==> config.mk <==
export PLATFORM = asap7
export DESIGN_NAME = seg7_scan_ctrl
export DESIGN_NICKNAME = d
export VERILOG_FILES = /design/src/rtl/seg7_scan_ctrl.sv
export SDC_FILE = /design/constraint.sdc
export NUM_CORES = 1
export LEC_CHECK = 0
export ABC_CLOCK_PERIOD_IN_PS = 900
export BUFFER_PORTS_ARGS = -buffer_cell BUFx2_ASAP7_75t_R
export CAP_MARGIN = 25
export CORE_MARGIN = 2
export CORE_UTILIZATION = 29
export CORNER = TC
export DETAILED_ROUTE_END_ITERATION = 8
export PLACE_DENSITY = 0.46
export SYNTH_ARGS = -nofsm -noshare
export SYNTH_HDL_FRONTEND = slang
export SYNTH_SLANG_ARGS = --single-unit
==> constraint.sdc <==
# times in ps, capacitances in fF
create_clock -name clk_i -period 900 [get_ports clk_i]
set_input_delay 45 -clock clk_i [delete_from_list [all_inputs] [get_ports clk_i]]
set_output_delay 45 -clock clk_i [all_outputs]
set_load 1 [all_outputs]
==> src/rtl/seg7_scan_ctrl.sv <==
// Time-multiplexed N-digit 7-segment driver: refresh timer, digit scan,
// hex decode, anti-ghost blanking, leading-zero blanking and frame-synced load.
module seg7_scan_ctrl #(
  parameter int DIGITS = 4,
  parameter int DIV    = 50000,
  parameter int BLANK  = 16,
  parameter int HEX    = 1
) (
  input  logic                  clk_i,
  input  logic                  rst_i,
  input  logic [4*DIGITS-1:0]   in_num_i,
  input  logic [DIGITS-1:0]     dp_en_i,
  input  logic                  load_i,
  input  logic [DIGITS-1:0]     digit_en_i,
  input  logic                  lz_blank_i,
  output logic [7:0]            out_led_o,
  output logic [DIGITS-1:0]     arrange_o,
  output logic                  frame_done_o
);

  localparam int CW = (DIV > 1) ? $clog2(DIV) : 1;
  localparam int IW = (DIGITS > 1) ? $clog2(DIGITS) : 1;
  localparam logic [CW-1:0] CNT_LAST = CW'(DIV - 1);
  localparam logic [IW-1:0] IDX_LAST = IW'(DIGITS - 1);

  logic [CW-1:0]          cnt_q, cnt_d;
  logic [IW-1:0]          idx_q, idx_d;
  logic [4*DIGITS-1:0]    disp_num_q, disp_num_d;
  logic [DIGITS-1:0]      disp_dp_q, disp_dp_d;
  logic [4*DIGITS-1:0]    pend_num_q, pend_num_d;
  logic [DIGITS-1:0]      pend_dp_q, pend_dp_d;
  logic                   pend_valid_q, pend_valid_d;
  logic [7:0]             out_led_q, out_led_d;
  logic [DIGITS-1:0]      arrange_q, arrange_d;
  logic                   frame_done_q, frame_done_d;

  logic                   slot_end, boundary, active;
  logic [3:0]             cur_nib;
  logic                   cur_dp, cur_en, cur_lz;
  logic [DIGITS-1:0]      lz_vec;

  function automatic logic [6:0] decode(input logic [3:0] n);
    logic [6:0] seg;
    case (n)
      4'h0: seg = 7'b0000001;
      4'h1: seg = 7'b1001111;
      4'h2: seg = 7'b0010010;
      4'h3: seg = 7'b0000110;
      4'h4: seg = 7'b1001100;
      4'h5: seg = 7'b0100100;
      4'h6: seg = 7'b0100000;
      4'h7: seg = 7'b0001111;
      4'h8: seg = 7'b0000000;
      4'h9: seg = 7'b0000100;
      4'hA: seg = (HEX != 0) ? 7'b0001000 : 7'b1111111;
      4'hB: seg = (HEX != 0) ? 7'b1100000 : 7'b1111111;
      4'hC: seg = (HEX != 0) ? 7'b0110001 : 7'b1111111;
      4'hD: seg = (HEX != 0) ? 7'b1000010 : 7'b1111111;
      4'hE: seg = (HEX != 0) ? 7'b0110000 : 7'b1111111;
      default: seg = (HEX != 0) ? 7'b0111000 : 7'b1111111;
    endcase
    return seg;
  endfunction

  // A digit is a leading zero when it and every digit above it are zero; digit 0 never is.
  always_comb begin
    logic all_zero;
    lz_vec   = '0;
    all_zero = 1'b1;
    for (int i = DIGITS - 1; i >= 1; i--) begin
      all_zero  = all_zero && (disp_num_q[i*4 +: 4] == 4'h0);
      lz_vec[i] = all_zero;
    end
  end

  always_comb begin
    cur_nib = 4'h0;
    cur_dp  = 1'b0;
    cur_en  = 1'b0;
    cur_lz  = 1'b0;
    for (int i = 0; i < DIGITS; i++) begin
      if (idx_q == IW'(i)) begin
        cur_nib = disp_num_q[i*4 +: 4];
        cur_dp  = disp_dp_q[i];
        cur_en  = digit_en_i[i];
        cur_lz  = lz_vec[i];
      end
    end
  end

  always_comb begin
    slot_end     = (cnt_q == CNT_LAST);
    boundary     = slot_end && (idx_q == IDX_LAST);
    cnt_d        = slot_end ? '0 : cnt_q + CW'(1);
    idx_d        = idx_q;
    if (slot_end)
      idx_d = (idx_q == IDX_LAST) ? '0 : idx_q + IW'(1);

    disp_num_d   = disp_num_q;
    disp_dp_d    = disp_dp_q;
    pend_num_d   = pend_num_q;
    pend_dp_d    = pend_dp_q;
    pend_valid_d = pend_valid_q;
    // A load landing on the boundary edge itself goes straight to the display.
    if (boundary) begin
      pend_valid_d = 1'b0;
      if (load_i) begin
        disp_num_d = in_num_i;
        disp_dp_d  = dp_en_i;
      end else if (pend_valid_q) begin
        disp_num_d = pend_num_q;
        disp_dp_d  = pend_dp_q;
      end
    end else if (load_i) begin
      pend_num_d   = in_num_i;
      pend_dp_d    = dp_en_i;
      pend_valid_d = 1'b1;
    end

    active       = (int'(cnt_q) >= BLANK) && cur_en;
    out_led_d    = 8'hFF;
    arrange_d    = '1;
    if (active) begin
      out_led_d = {((lz_blank_i && cur_lz) ? 7'h7F : decode(cur_nib)), ~cur_dp};
      for (int i = 0; i < DIGITS; i++)
        arrange_d[i] = (idx_q != IW'(i));
    end
    frame_done_d = boundary;
  end

  always_ff @(posedge clk_i or posedge rst_i) begin
    if (rst_i) begin
      cnt_q        <= '0;
      idx_q        <= '0;
      disp_num_q   <= '0;
      disp_dp_q    <= '0;
      pend_num_q   <= '0;
      pend_dp_q    <= '0;
      pend_valid_q <= 1'b0;
      out_led_q    <= 8'hFF;
      arrange_q    <= '1;
      frame_done_q <= 1'b0;
    end else begin
      cnt_q        <= cnt_d;
      idx_q        <= idx_d;
      disp_num_q   <= disp_num_d;
      disp_dp_q    <= disp_dp_d;
      pend_num_q   <= pend_num_d;
      pend_dp_q    <= pend_dp_d;
      pend_valid_q <= pend_valid_d;
      out_led_q    <= out_led_d;
      arrange_q    <= arrange_d;
      frame_done_q <= frame_done_d;
    end
  end

  assign out_led_o    = out_led_q;
  assign arrange_o    = arrange_q;
  assign frame_done_o = frame_done_q;

endmodule

# After elaboration in Yosys (flattened, before gate mapping)
# Memories as Yosys holds them, arrays and structs flattened.
# Index checks and enable logic that the tools add are counted.
# W data, S select, Z words.
# word_totals
word_cells	63
mem_count	1
regBits	72
out_inout_bits	13
latch_bits	0
romBits	112
ram_bits	0
inputBits	28
# memory_table
memory	words	word_bits	read_ports	rd_clocked_by_memory_dff	wr	line	rtl
(no name shown)	16	7	1	0	0	44	case (n)
# classes
eq_ne	7
n_addsub	2
mux	26
div	0
n_lt_le_gt_ge	1
shifts	0
bitwise	2
reduce_logical	14
n_mul	0
# op_table
operator	count
$mux W16	3
$mux W4	7
$add A16 B1 Y16 const B	1
$eq A16 B16 Y1 const B	1
$ge A16 B5 Y1 const B	1
$mux W1	13
$logic_not A4 Y1	3
$mux W8	1
$mux W7	1
$reduce_bool A2 Y1	3
$logic_and A1 B1 Y1	5
$eq A2 B2 Y1 const B	2
$ne A2 B2 Y1 const B	2
$reduce_and A2 Y1	2
$add A2 B1 Y2 const B	1
$eq A2 B1 Y1 const B	1
$logic_not A2 Y1	1
$mux W2	1
$ne A2 B1 Y1 const B	1
$not A1 Y1	2

# Logic depth before layout (Yosys ltp)
# Gate-level depths: netlist of run 1.
# logic_depth
word_depth	9
mapped_depth	7
depth_no_buf	5

# Least setup slack after synthesis of run 1
# OpenSTA, ideal clock, no wires.
# synth_path
kind	reg-to-reg
start	register cnt_q[0]
end	register cnt_q[15]
t_required_ps	881.1
path_slack_ps	599.5
path_buffers	1
setup_ps	18.9
arrival_ps	281.7
path_stages_with_launch	7
synth_period_minus_slack_ps	300.5
cell_sequence	DFFASRHQNx1 > OR4x1 > BUFx6f > OR4x2 > OR3x1 > XOR2x2 > AND2x2
# synth_via
elab_chain_len	2
word_cells_on_any_way	3
cone_classes	add/sub: 1; eq/ne: 1; mux: 1
# synth_lines
item	line	rtl
start: declaration	26	logic [CW-1:0] cnt_q, cnt_d;
start signal: assignment	144	cnt_q <= cnt_d;
$add A16 B1 Y16 or $eq A16 B16 Y1 (tied branches)	94, 92	
$mux W16 *	94	cnt_d = slot_end ? '0 : cnt_q + CW'(1);
named net cnt_d[15]	26	
# Mark *: on every way through the listed nets, which the timed path passes. The rest lies on a longest branch.
# A chain may end at the register's enable or synchronous reset.

# Worst setup path after layout of run 1
# layout_path
start	register idx_q[1]
end	register out_led_q[6] (netlist: out_led_o[6])
# layout_via
elab_chain_len	8
word_cells_on_any_way	20
cone_classes	eq/ne: 3; mux: 13; reduce/logical: 3; memory: 1
# layout_lines
item	line	rtl
start: declaration	27	logic [IW-1:0] idx_q, idx_d;
start signal: assignment	145	idx_q <= idx_d;
$logic_not A2 Y1	82	if (idx_q == IW'(i)) begin
$mux W4 (4 in a row)	82	
$mem_v2 Z16 W7	-	
$mux W7	124	out_led_d = {((lz_blank_i && cur_lz) ? 7'h7F : decode(cur_nib)), ~cur_dp};
$mux W8 *	123	if (active) begin
named net out_led_d[6]	33	logic [7:0] out_led_q, out_led_d;
end signal: assignment	151	out_led_q <= out_led_d;
end: declaration	33	
# Marked as above.

==> impl_metrics.csv, run 1 <==
group,metric,value,unit
finish,nNetsFinal,520,
worst_setup_path,cp_top_family,"flip-flops",
timing,tns,0,ps
pwr,power_density,2460,nW/um^2
worst_setup_path,slowest_stage,"DFFASRHQNx1",
worst_setup_path,endpoint_kind,"flip-flop",
cts,cts_tree,"done",
synthesis,synthSimpleGateAreaFrac,0.182,
placed_design,placedCellCount,560,
status,status,"complete, no violations",
drt,drcViolationCount,0,
grt,overflow,0,
cts,clk_pin_slew,23,ps
die,dieArea,321,um^2
timing,relSlewSlack,0.274,
finish,final_cells,597,
drt,wl_m4,77,um
cts,cts_root_buf,"BUFx4",
timing,fmax,2450,MHz
drt,drtIter0Drc,102,
finish,multi_input_comb_area,25.3,um^2
synthesis,synth_compound_area_frac,0.232,
worst_setup_path,r2r-start,"idx_q[1]",
grt,grt_max_degree,57,
cts,cts_buffer_depth,2,
worst_setup_path,reg2reg_depth,5,
finish,regArea,27.3,um^2
synthesis,synthAdderAreaFrac,0.00234,
drt,totalWireLength,1.08,mm
synthesis,synthesis.area,56.1,um^2
finish,drive_gt1_frac,0.298,
synthesis,ys_seq_elements,72,
placed_design,io_buffers,40,
synthesis,synth-xor-area-share,0.0346,
die,start_util,0.301,
drt,drt_pass1_iterations,3,
cts,insertion_delay,63,ps
synthesis,yosysUniqueCellTypes,33,
synthesis,yosysWarningCount,1,
pwr,total_power,165,uW
die,core_area,187,um^2
finish,fillers,921,
pwr,p_leak,46.9,nW
timing,rsz0062_at_grt,"no",
timing,finalSetupViolations,0,
worst_setup_path,critPathLaunchType,"flip-flop",
placed_design,hpwlAfterDp,775,um
timing,final-max-slew-violation-count,0,
timing,finalCritPeriodShare,0.453,
cts,clock-sinks,72,
worst_setup_path,slowest_delay,124,ps
synthesis,postSynthCellCount,366,
timing,skew,3.85,ps
cts,htreeDepth,3,
cts,cts_setup_buffers,0,
worst_setup_path,critPathLaunch,"idx_q[1]",
worst_setup_path,worst-path-max-fanout,22,
drt,detail-route-antenna-nets,0,
finish,syn_to_final_growth,19.6,%
drt,vias,3718,
timing,hold_violations,0,
finish,antenna-diode-count,0,
worst_setup_path,worst-r2r-setup-slack,492,ps
grt,grt_pass1_wl,1.77,mm
die,boundaryPins,41,
drt,vias_per_cell,6.23,
synthesis,synth_comb_area_leader,"compound AO/OA/AOI/OAI gates",
cts,cts_resized,0,
worst_setup_path,worstPathArrival,453,ps
min_path,hp-class,"input pin to asynchronous set/reset pin",
synthesis,ys_seq_area_frac,0.486,
worst_setup_path,timing.critical_path.cells,"INVx1 > AOI211x1 > OR4x1 > XNOR2x2 > AO221x1",
run,max_cap_violations,0,
grt,grt_pass1_vias,3398,
timing,tightestPinTransition,232,ps
die,chipHeight,17.9,um
drt,m2_length,486,um
worst_setup_path,path_buf_inv,1,
worst_setup_path,worst-setup-path-type,"flip-flop to flip-flop",
worst_setup_path,rr_endpoint,"out_led_o[6]",
cts,numCtsBuffers,9,
pwr,vdd_drop_max,960,uV
die,rows,50,
placed_design,place.gp.congestion,0.535,
drt,wl_per_cell,1.81,um
die,fp.dieW,17.9,um
synthesis,postSynthAreaPerCell,0.153,um^2
drt,route.m3.wl,484,um
timing,finalCriticalPeriod,408,ps
worst_setup_path,critPathRequiredTime,945,ps
grt,grt_usage,0.0426,
==> worst max-delay path by stage <==
stage,to,slack (ps),depth (start not counted)
detailed placement,out_led_o[6],496,5
global placement,out_led_o[6],505,5
CTS,out_led_o[6],493,5
floorplan,arrange_o[0],561,1
finish,out_led_o[6],492,5
global route,out_led_o[6],475,5
==> flip-flops by register name (all words and copies together) (netlist names) <==
signal and count:
pend_num_q 16, cnt_q 16, disp_dp_q 4, pend_dp_q 4
disp_num_q 16, idx_q 2, pend_valid_q 1, frame_done_o 1
out_led_o 8, arrange_o 4
==> power breakdown <==
part | internal, mW | switching [mW]
combinational | 0.00842 | 0.0102
sequential | 0.0763 | 0.00182
clock | 0.0363 | 0.0322
total | 0.121 | 0.0441
==> stage by stage <==
stage / area (um^2) / worst slack (ps) / hold WS [ps] / utilization
after floorplan: 59.2 / 561 / 55.5 / -
after global placement: 63.7 / 505 / 57.4 / 0.341
after detailed placement: 63.7 / 496 / 58.5 / 0.341
after CTS: 66.0 / 493 / 0.0166 / 0.353
after global routing: 67.1 / 475 / 12.2 / 0.360
final: 67.1 / 492 / 15.9 / 0.360
==> cell usage in the layout, fill, tap and decap left out, types with 6 or more instances in the layout <==
cell          n
OR3x1         9
BUFx4         9
AND4x1        8
OR4x1         7
AND2x2       15
AOI211x1      7
AO22x1       21
BUFx2        63
AO21x1       28
NAND2x1      31
OA211x2       6
OA21x2       20
AO211x2       8
NOR2x1       25
AND3x1        7
DFFASRHQNx1  72
INVx1        46
XOR2x2        7
TIEHIx1      72
==> synthesized netlist by cell type <==
cell type / n / area [um^2]
DFFASRHQNx1: 72 / 27.3
INVx1: 47 / 2.06
NAND2x1: 31 / 2.71
AO21x1: 28 / 2.45
NOR2x1: 25 / 2.19
AO22x1: 21 / 2.76
OA21x2: 20 / 2.04
AND2x2: 15 / 1.31
BUFx2: 14 / 1.02
OR3x1: 9 / 0.787
AND4x1: 8 / 0.816
AO211x2: 8 / 1.87
AND3x1: 7 / 0.612
AOI211x1: 7 / 1.22
OR4x1: 7 / 0.714
XOR2x2: 7 / 1.12
OA211x2: 6 / 0.700
AND5x1: 4 / 0.467
AO221x1: 4 / 0.583
OAI21x1: 4 / 0.467
XNOR2x2: 4 / 0.642
BUFx3: 3 / 0.262
OR2x2: 3 / 0.262
AO31x2: 2 / 0.467
OR4x2: 2 / 0.233
AOI21x1: 1 / 0.117
AOI22x1: 1 / 0.146
BUFx6f: 1 / 0.146
MAJx2: 1 / 0.131
OA222x2: 1 / 0.175
OR5x1: 1 / 0.117
TIEHIx1: 1 / 0.0437
XOR2x1: 1 / 0.175
==> cell type report <==
type / count / share of cell area
Clock inverter: 1 / 0.00130
Timing Repair Buffer: 62 / 0.0675
Tie cell: 72 / 0.0469
Inverter: 47 / 0.0308
Tap cell: 100 / 0.0434
Multi-Input combinational cell: 228 / 0.377
Sequential cell: 72 / 0.407
Clock buffer: 15 / 0.0267
==> per-layer routing <==
metal  global-route usage  part of all wire  vias up
M7                      0                 0        -
M6                      0                 0        0
M5                 0.0139             0.031        0
M4                 0.0204             0.071       25
M3                 0.0763              0.45      142
M2                 0.0989              0.45     2113
M1                      -                 -     1438
==> worst register-to-register path: cells and delay by family (launching register included) <==
| kind | cells | stage delay (ps) |
|---|---|---|
| xor gates and xnor gates | 1 | 32 |
| and+or+nand+nor | 1 | 52 |
| AOI/OAI and AO/OA | 2 | 77 |
| buffers and inverters | 1 | 105 |
| DFF | 1 | 124 |
==> cell families after synthesis <==
| group | after synthesis |
|---|---|
| buffers and inverters | 65 |
| AOI/OAI and AO/OA | 103 |
| adders and majority gates | 1 |
| other | 1 |
| xor gates and xnor gates | 12 |
| and+or+nand+nor | 112 |
| DFF | 72 |
==> repair_timing <==
item / CTS / global route
hold buffers: 5 / 16
hold endpoints to repair: 8 / 16
setup endpoints to repair: 0 / 0
Power figures use the tool's default switching activity.
==> run 2: changes to the inputs <==
- ABC_AREA: default -> 1
- ABC_CLOCK_PERIOD_IN_PS: 900 -> 360
- PLACE_DENSITY: 0.46 -> 0.47
- clock period: 900 -> 360 ps (I/O delays scaled with it)
==> run 2 against run 1 <==
Net effect: register-to-register slack got worse by 460 ps; wire length increased by 13%; largest cell class is now multi-input combinational cells; first-iteration DRC count decreased by 17%; largest power group is now clock; clock skew increased by 1.0 ps; sequential cell count unchanged; critical path type unchanged.
==> impl_metrics.csv, run 2 <==
group,metric,value,unit
cts,cts_tree,"done",
timing,tightestPinTransition,188,ps
die,core_area,222,um^2
synthesis,synthTopCellsByArea,"DFFASRHQNx1, NOR2x1, NAND3x1",
finish,fillers,1127,
grt,grt_pass1_vias,4092,
min_path,hp-class,"input pin to asynchronous set/reset pin",
timing,rsz0062_at_grt,"no",
timing,skew,4.86,ps
timing,finalCriticalPeriod,327,ps
placed_design,place.gp.congestion,0.524,
synthesis,synthesis.area,65.8,um^2
grt,overflow,0,
worst_setup_path,endpoint_kind,"flip-flop",
synthesis,ys_dominant_reg_cell,"DFFASRHQNx1",
worst_setup_path,cp_top_family,"buffers and inverters",
worst_setup_path,slowest_delay,100,ps
cts,htreeDepth,3,
grt,grt_pass1_wl,2.04,mm
finish,reg.largest.list,"cnt_q x16, disp_num_q x16, pend_num_q x16",
grt,grt_max_degree,37,
cts,clock-sinks,72,
status,status,"complete, no violations",
die,rows,55,
timing,fmax,3060,MHz
timing,holdWs,4.40,ps
synthesis,postSynthAreaPerCell,0.137,um^2
synthesis,yosysUniqueCellTypes,34,
drt,vias_per_cell,5.62,
synthesis,synth-async-reset-ratio,1.00,
worst_setup_path,worst-setup-path-type,"flip-flop to flip-flop",
synthesis,postSynthCellCount,480,
finish,antenna-diode-count,0,
finish,final_cell_mix,"BUFx2, NOR2x1, INVx1",
timing,hold_violations,0,
cts,numCtsBuffers,9,
cts,clk_pin_slew,23,ps
finish,multi_input_comb_area,32.6,um^2
worst_setup_path,critPathLaunchType,"flip-flop",
synthesis,netlist.area_leader.share,0.415,
finish,drive_gt1_frac,0.248,
finish,regArea,27.3,um^2
pwr,p_leak,56.4,nW
drt,vias,4243,
placed_design,hpwlAfterDp,922,um
die,boundaryPins,41,
drt,drcViolationCount,0,
die,start_util,0.296,
synthesis,ys_seq_elements,72,
synthesis,yosys-top-cells-count,"NOR2x1, INVx1, DFFASRHQNx1",
drt,drtIter0Drc,85,
timing,final-max-slew-violation-count,0,
drt,route.m3.wl,570,um
worst_setup_path,critPathRequiredTime,408,ps
cts,cts_setup_buffers,0,
timing,finalCritPeriodShare,0.908,
drt,drt_pass1_iterations,2,
run,max_cap_violations,0,
die,dieArea,363,um^2
timing,relSlewSlack,0.413,
placed_design,place_ws,45.7,ps
worst_setup_path,slowest_stage,"DFFASRHQNx1",
pwr,vdd_drop_max,1610,uV
synthesis,yosysTopAreaCell,"DFFASRHQNx1",
worst_setup_path,worstPathArrival,375,ps
worst_setup_path,path_buf_inv,4,
grt,grt_usage,0.0431,
finish,syn_to_final_growth,20.9,%
synthesis,ys_seq_area_frac,0.415,
pwr,power_density,5270,nW/um^2
die,fp.dieW,19.1,um
synthesis,yosysWarningCount,1,
timing,tns,0,ps
worst_setup_path,worst-path-max-fanout,12,
drt,wl_m4,51,um
placed_design,io_buffers,40,
cts,cts_resized,0,
synthesis,synth_most_common_cell,"NOR2x1",
drt,m2_length,572,um
timing,finalSetupViolations,0,
finish,final_common_cell,"BUFx2",
die,chipHeight,19.1,um
worst_setup_path,timing.critical_path.cells,"NOR2x2 > INVx4 > NOR3x2 > INVx2 > BUFx3 > AOI21x1 > NOR2x1 > BUFx2",
drt,detail-route-antenna-nets,0,
drt,wl_per_cell,1.62,um
timing,setup_slack,33.1,ps
cts,cts_root_buf,"BUFx4",
drt,totalWireLength,1.23,mm
cts,insertion_delay,65,ps
finish,nNetsFinal,668,
cts,cts_buffer_depth,2,
==> run 2: cell types whose count changed after synthesis, sizes merged, moves of 8 or more <==
| cell | previous run | this run |
|---|---|---|
| AO22 | 21 | 0 |
| OA21 | 20 | 4 |
| AO211 | 8 | 0 |
| INV | 47 | 84 |
| NAND2 | 31 | 50 |
| OAI21 | 4 | 27 |
| OR4 | 9 | 1 |
| AOI21 | 1 | 28 |
| NOR2 | 25 | 92 |
| NAND3 | 0 | 29 |
==> run 2: final timing paths <==
kind	slack [ps]	endpoint	start	cells after the start
setup reg to reg	33	pend_num_q[15]	idx_q[0]	8
setup / recovery	33	pend_num_q[15]	idx_q[0]	8
max in group asynchronous	254	disp_num_q[14]	rst_i	4
hold / removal	4	pend_dp_q[1]	rst_i	3
hold reg to reg	60	cnt_q[0]	cnt_q[0]	0
min in group clk_i	5	pend_dp_q[2]	load_i	4
==> run 2: cells by family (layout without fill, tap and decap cells) <==
kind of cell    after synthesis  in the layout  share of synthesized area
flops                        72             72                      0.415
compound gates               98             98                      0.165
other cells                   1             72                   0.000665
simple gates                196            196                      0.310
buf+inv                     105            199                     0.0893
xor+xnor                      8              8                     0.0195
==> run 2: power breakdown <==
| part | leakage (nW) | internal (mW) | switching, mW |
|---|---|---|---|
| Combinational | 42.0 | 0.0262 | 0.0373 |
| Sequential | 11.9 | 0.170 | 0.00452 |
| Clock | 2.48 | 0.0971 | 0.0840 |
| Total | 56.4 | 0.293 | 0.126 |
==> run 2: area by class of cell <==
class	instances	area share
clock inverter	1	0.000916
tie	72	0.0396
clock buffer	15	0.0238
tap	110	0.0403
sequential	72	0.343
multi-input combinational	302	0.409
inverter	84	0.0491
timing repair buffer	99	0.0937
==> run 2: repair_timing <==
| item | CTS | global route |
|---|---|---|
| endpoints found under the setup margin | 0 | 0 |
| hold buffers | 47 | 0 |
| hold endpoints to repair | 44 | 0 |
==> run 2: routing by layer <==
| layer | vias up | share of wire | track usage |
|---|---|---|---|
| M7 | - | 0 | 0 |
| M6 | 0 | 0 | 0 |
| M5 | 0 | 0.024 | 0.0145 |
| M4 | 25 | 0.042 | 0.0117 |
| M3 | 117 | 0.47 | 0.0817 |
| M2 | 2359 | 0.47 | 0.103 |
| M1 | 1742 | - | - |
==> run 2: worst register-to-register path, delay by kind of cell (launching register included) <==
family          cells  stage delay (ps)
compound gates      1               20
buf+inv             4              111
flops               1              100
simple gates        3               82
==> run 2: per-stage QoR <==
stage               instances  cell area, um^2  power (mW)  utilization
global route              755             79.5       0.436        0.358
global placement          692             74.2       0.234        0.334
detailed placement        692             74.2       0.234        0.334
CTS                       755             79.5       0.424        0.358
floorplan                 551             68.9       0.222            -
finish                    755             79.5       0.419        0.358
==> run 3: changes to the inputs <==
- CTS_BUF_LIST: default -> BUFx16f_ASAP7_75t_R
==> run 3 against run 2 <==
Net effect: fmax up 3.8%; clock skew is 0.80 ps lower; sequential cell count stayed put; sequential share of layout area is 0.28 points higher; via count is 3.3% lower; final cell count down 3.6%; critical path type unchanged; critical endpoint is now out_led_o[4].
==> impl_metrics.csv, run 3 (same netlist as run 2, synthesis figures left out) <==
group,metric,value,unit
cts,cts_tree,"done",
grt,grt_use_m4,0.0148,
finish,final_cells,728,
worst_setup_path,worst-setup-path-type,"flip-flop to flip-flop",
finish,syn_to_final_growth,19.9,%
grt,overflow,0,
finish,fillers,1100,
timing,finalCritPeriodShare,0.875,
timing,tns,0,ps
worst_setup_path,worst-path-max-fanout,6,
placed_design,placedCellCount,692,
die,core_area,222,um^2
timing,skew,4.06,ps
min_path,hp-class,"input pin to asynchronous set/reset pin",
pwr,vdd_drop_max,2450,uV
worst_setup_path,r2r-start,"idx_q[0]",
drt,drt_pass1_iterations,2,
worst_setup_path,timing.critical_path.cells,"NAND2x2 > INVx3 > AO21x1 > OAI21x1 > INVx3 > AOI21x1 > AOI21x1 > NAND2x1",
grt,grt.busiest_layer,"M2",
timing,fmax,3170,MHz
grt,grt_max_degree,37,
cts,clock-sinks,72,
drt,vias,4104,
timing,finalCriticalPeriod,315,ps
cts,cts_buffer_depth,2,
worst_setup_path,slowest_stage,"DFFASRHQNx1",
die,rows,55,
timing,setup_slack,45.0,ps
timing,rsz0062_at_grt,"no",
grt,grtUsagem2,0.102,
finish,final_cell_mix,"NOR2x1, INVx1, DFFASRHQNx1, TIEHIx1, BUFx2",
drt,drcViolationCount,0,
grt,grt_usage,0.0422,
finish,regArea,27.3,um^2
grt,grt_pass1_vias,3918,
cts,insertion_delay,49,ps
die,fp.dieW,19.1,um
drt,wl_per_cell,1.65,um
timing,tightestPinTransition,189,ps
drt,vias_per_cell,5.64,
pwr,power_density,6530,nW/um^2
cts,cts_resized,0,
worst_setup_path,slowest_delay,96,ps
drt,drtIter0Drc,59,
die,chipHeight,19.1,um
timing,holdWs,5.83,ps
placed_design,place_ws,45.7,ps
cts,cts_root_buf,"BUFx16f",
worst_setup_path,path_buf_inv,2,
timing,hold_violations,0,
timing,finalSetupViolations,0,
drt,totalWireLength,1.20,mm
grt,grt_pass1_wl,1.99,mm
placed_design,io_buffers,40,
finish,multi_input_comb_area,32.6,um^2
timing,relSlewSlack,0.409,
die,dieArea,363,um^2
worst_setup_path,critPathLaunch,"idx_q[0]",
finish,antenna-diode-count,0,
pwr,p_leak,57.0,nW
status,status,"complete, no violations",
worst_setup_path,worstPathArrival,343,ps
finish,reg.largest.list,"cnt_q x16, disp_num_q x16, pend_num_q x16",
placed_design,place.gp.congestion,0.524,
worst_setup_path,cp_top_family,"compound AO/OA/AOI/OAI gates",
finish,drive_gt1_frac,0.214,
worst_setup_path,critPathRequiredTime,387,ps
die,start_util,0.296,
drt,detail-route-antenna-nets,0,
finish,final_common_cell,"NOR2x1",
cts,htreeDepth,3,
die,boundaryPins,41,
worst_setup_path,critPathLaunchType,"flip-flop",
run,max_cap_violations,0,
worst_setup_path,endpoint_kind,"flip-flop",
grt,m3_usage,0.0786,
cts,clk_pin_slew,11,ps
timing,final-max-slew-violation-count,0,
cts,numCtsBuffers,9,
placed_design,hpwlAfterDp,922,um
finish,nNetsFinal,641,
-- run 3: changes by cell type in the layout (fill, tap and decap cells not counted) --
cell and delta:
INVx2 +5, BUFx16f +9, INVx1 +1, BUFx8 -4, BUFx2 -28, BUFx10 -1, BUFx4 -9
-- run 3: where the power goes --
part | switching (mW) | internal (mW)
clock network | 0.105 | 0.176
registers | 0.00452 | 0.172
logic | 0.0360 | 0.0222
-- run 3: path summary, 6_finish.rpt --
kind | end | slack [ps] | depth (start not counted)
max | out_led_o[4] | 45 | 8
min | pend_dp_q[1] | 6 | 2
max reg2reg | out_led_o[4] | 45 | 8
min reg2reg | cnt_q[0] | 60 | 0
max in group asynchronous | disp_num_q[9] | 253 | 3
min in group clk_i | pend_num_q[15] | 8 | 3
-- run 3: per-layer routing --
layer  routed length [um]  part of all wire  vias up
M1                      -                 -     1688
M2                    562              0.47     2277
M3                    554              0.46      118
M4                     61             0.051       21
M5                     24             0.020        0
M6                      0                 0        0
M7                      0                 0        -
-- run 3: cell type report --
cell class,count,area share
multi-input cells,302,0.413
flip-flops and latches,72,0.346
repair buffers,72,0.0695
inverters,84,0.0495
well taps,110,0.0407
tie cells,72,0.0399
clock buffers,9,0.0366
clock inverters,7,0.00517
-- run 3: what timing repair did --
| item | 4_1_cts | 5_1_grt |
|---|---|---|
| setup buffers | 0 | 0 |
| hold buffers | 20 | 0 |
| hold endpoints to repair | 20 | 0 |
-- run 3: metrics by stage --
step	instance area (um^2)	utilization	total power [mW]
2_1_floorplan	68.9	-	0.222
3_3_place_gp	74.2	0.334	0.234
3_5_place_dp	74.2	0.334	0.234
4_1_cts	78.9	0.355	0.521
5_1_grt	78.9	0.355	0.533
6_report	78.9	0.355	0.515
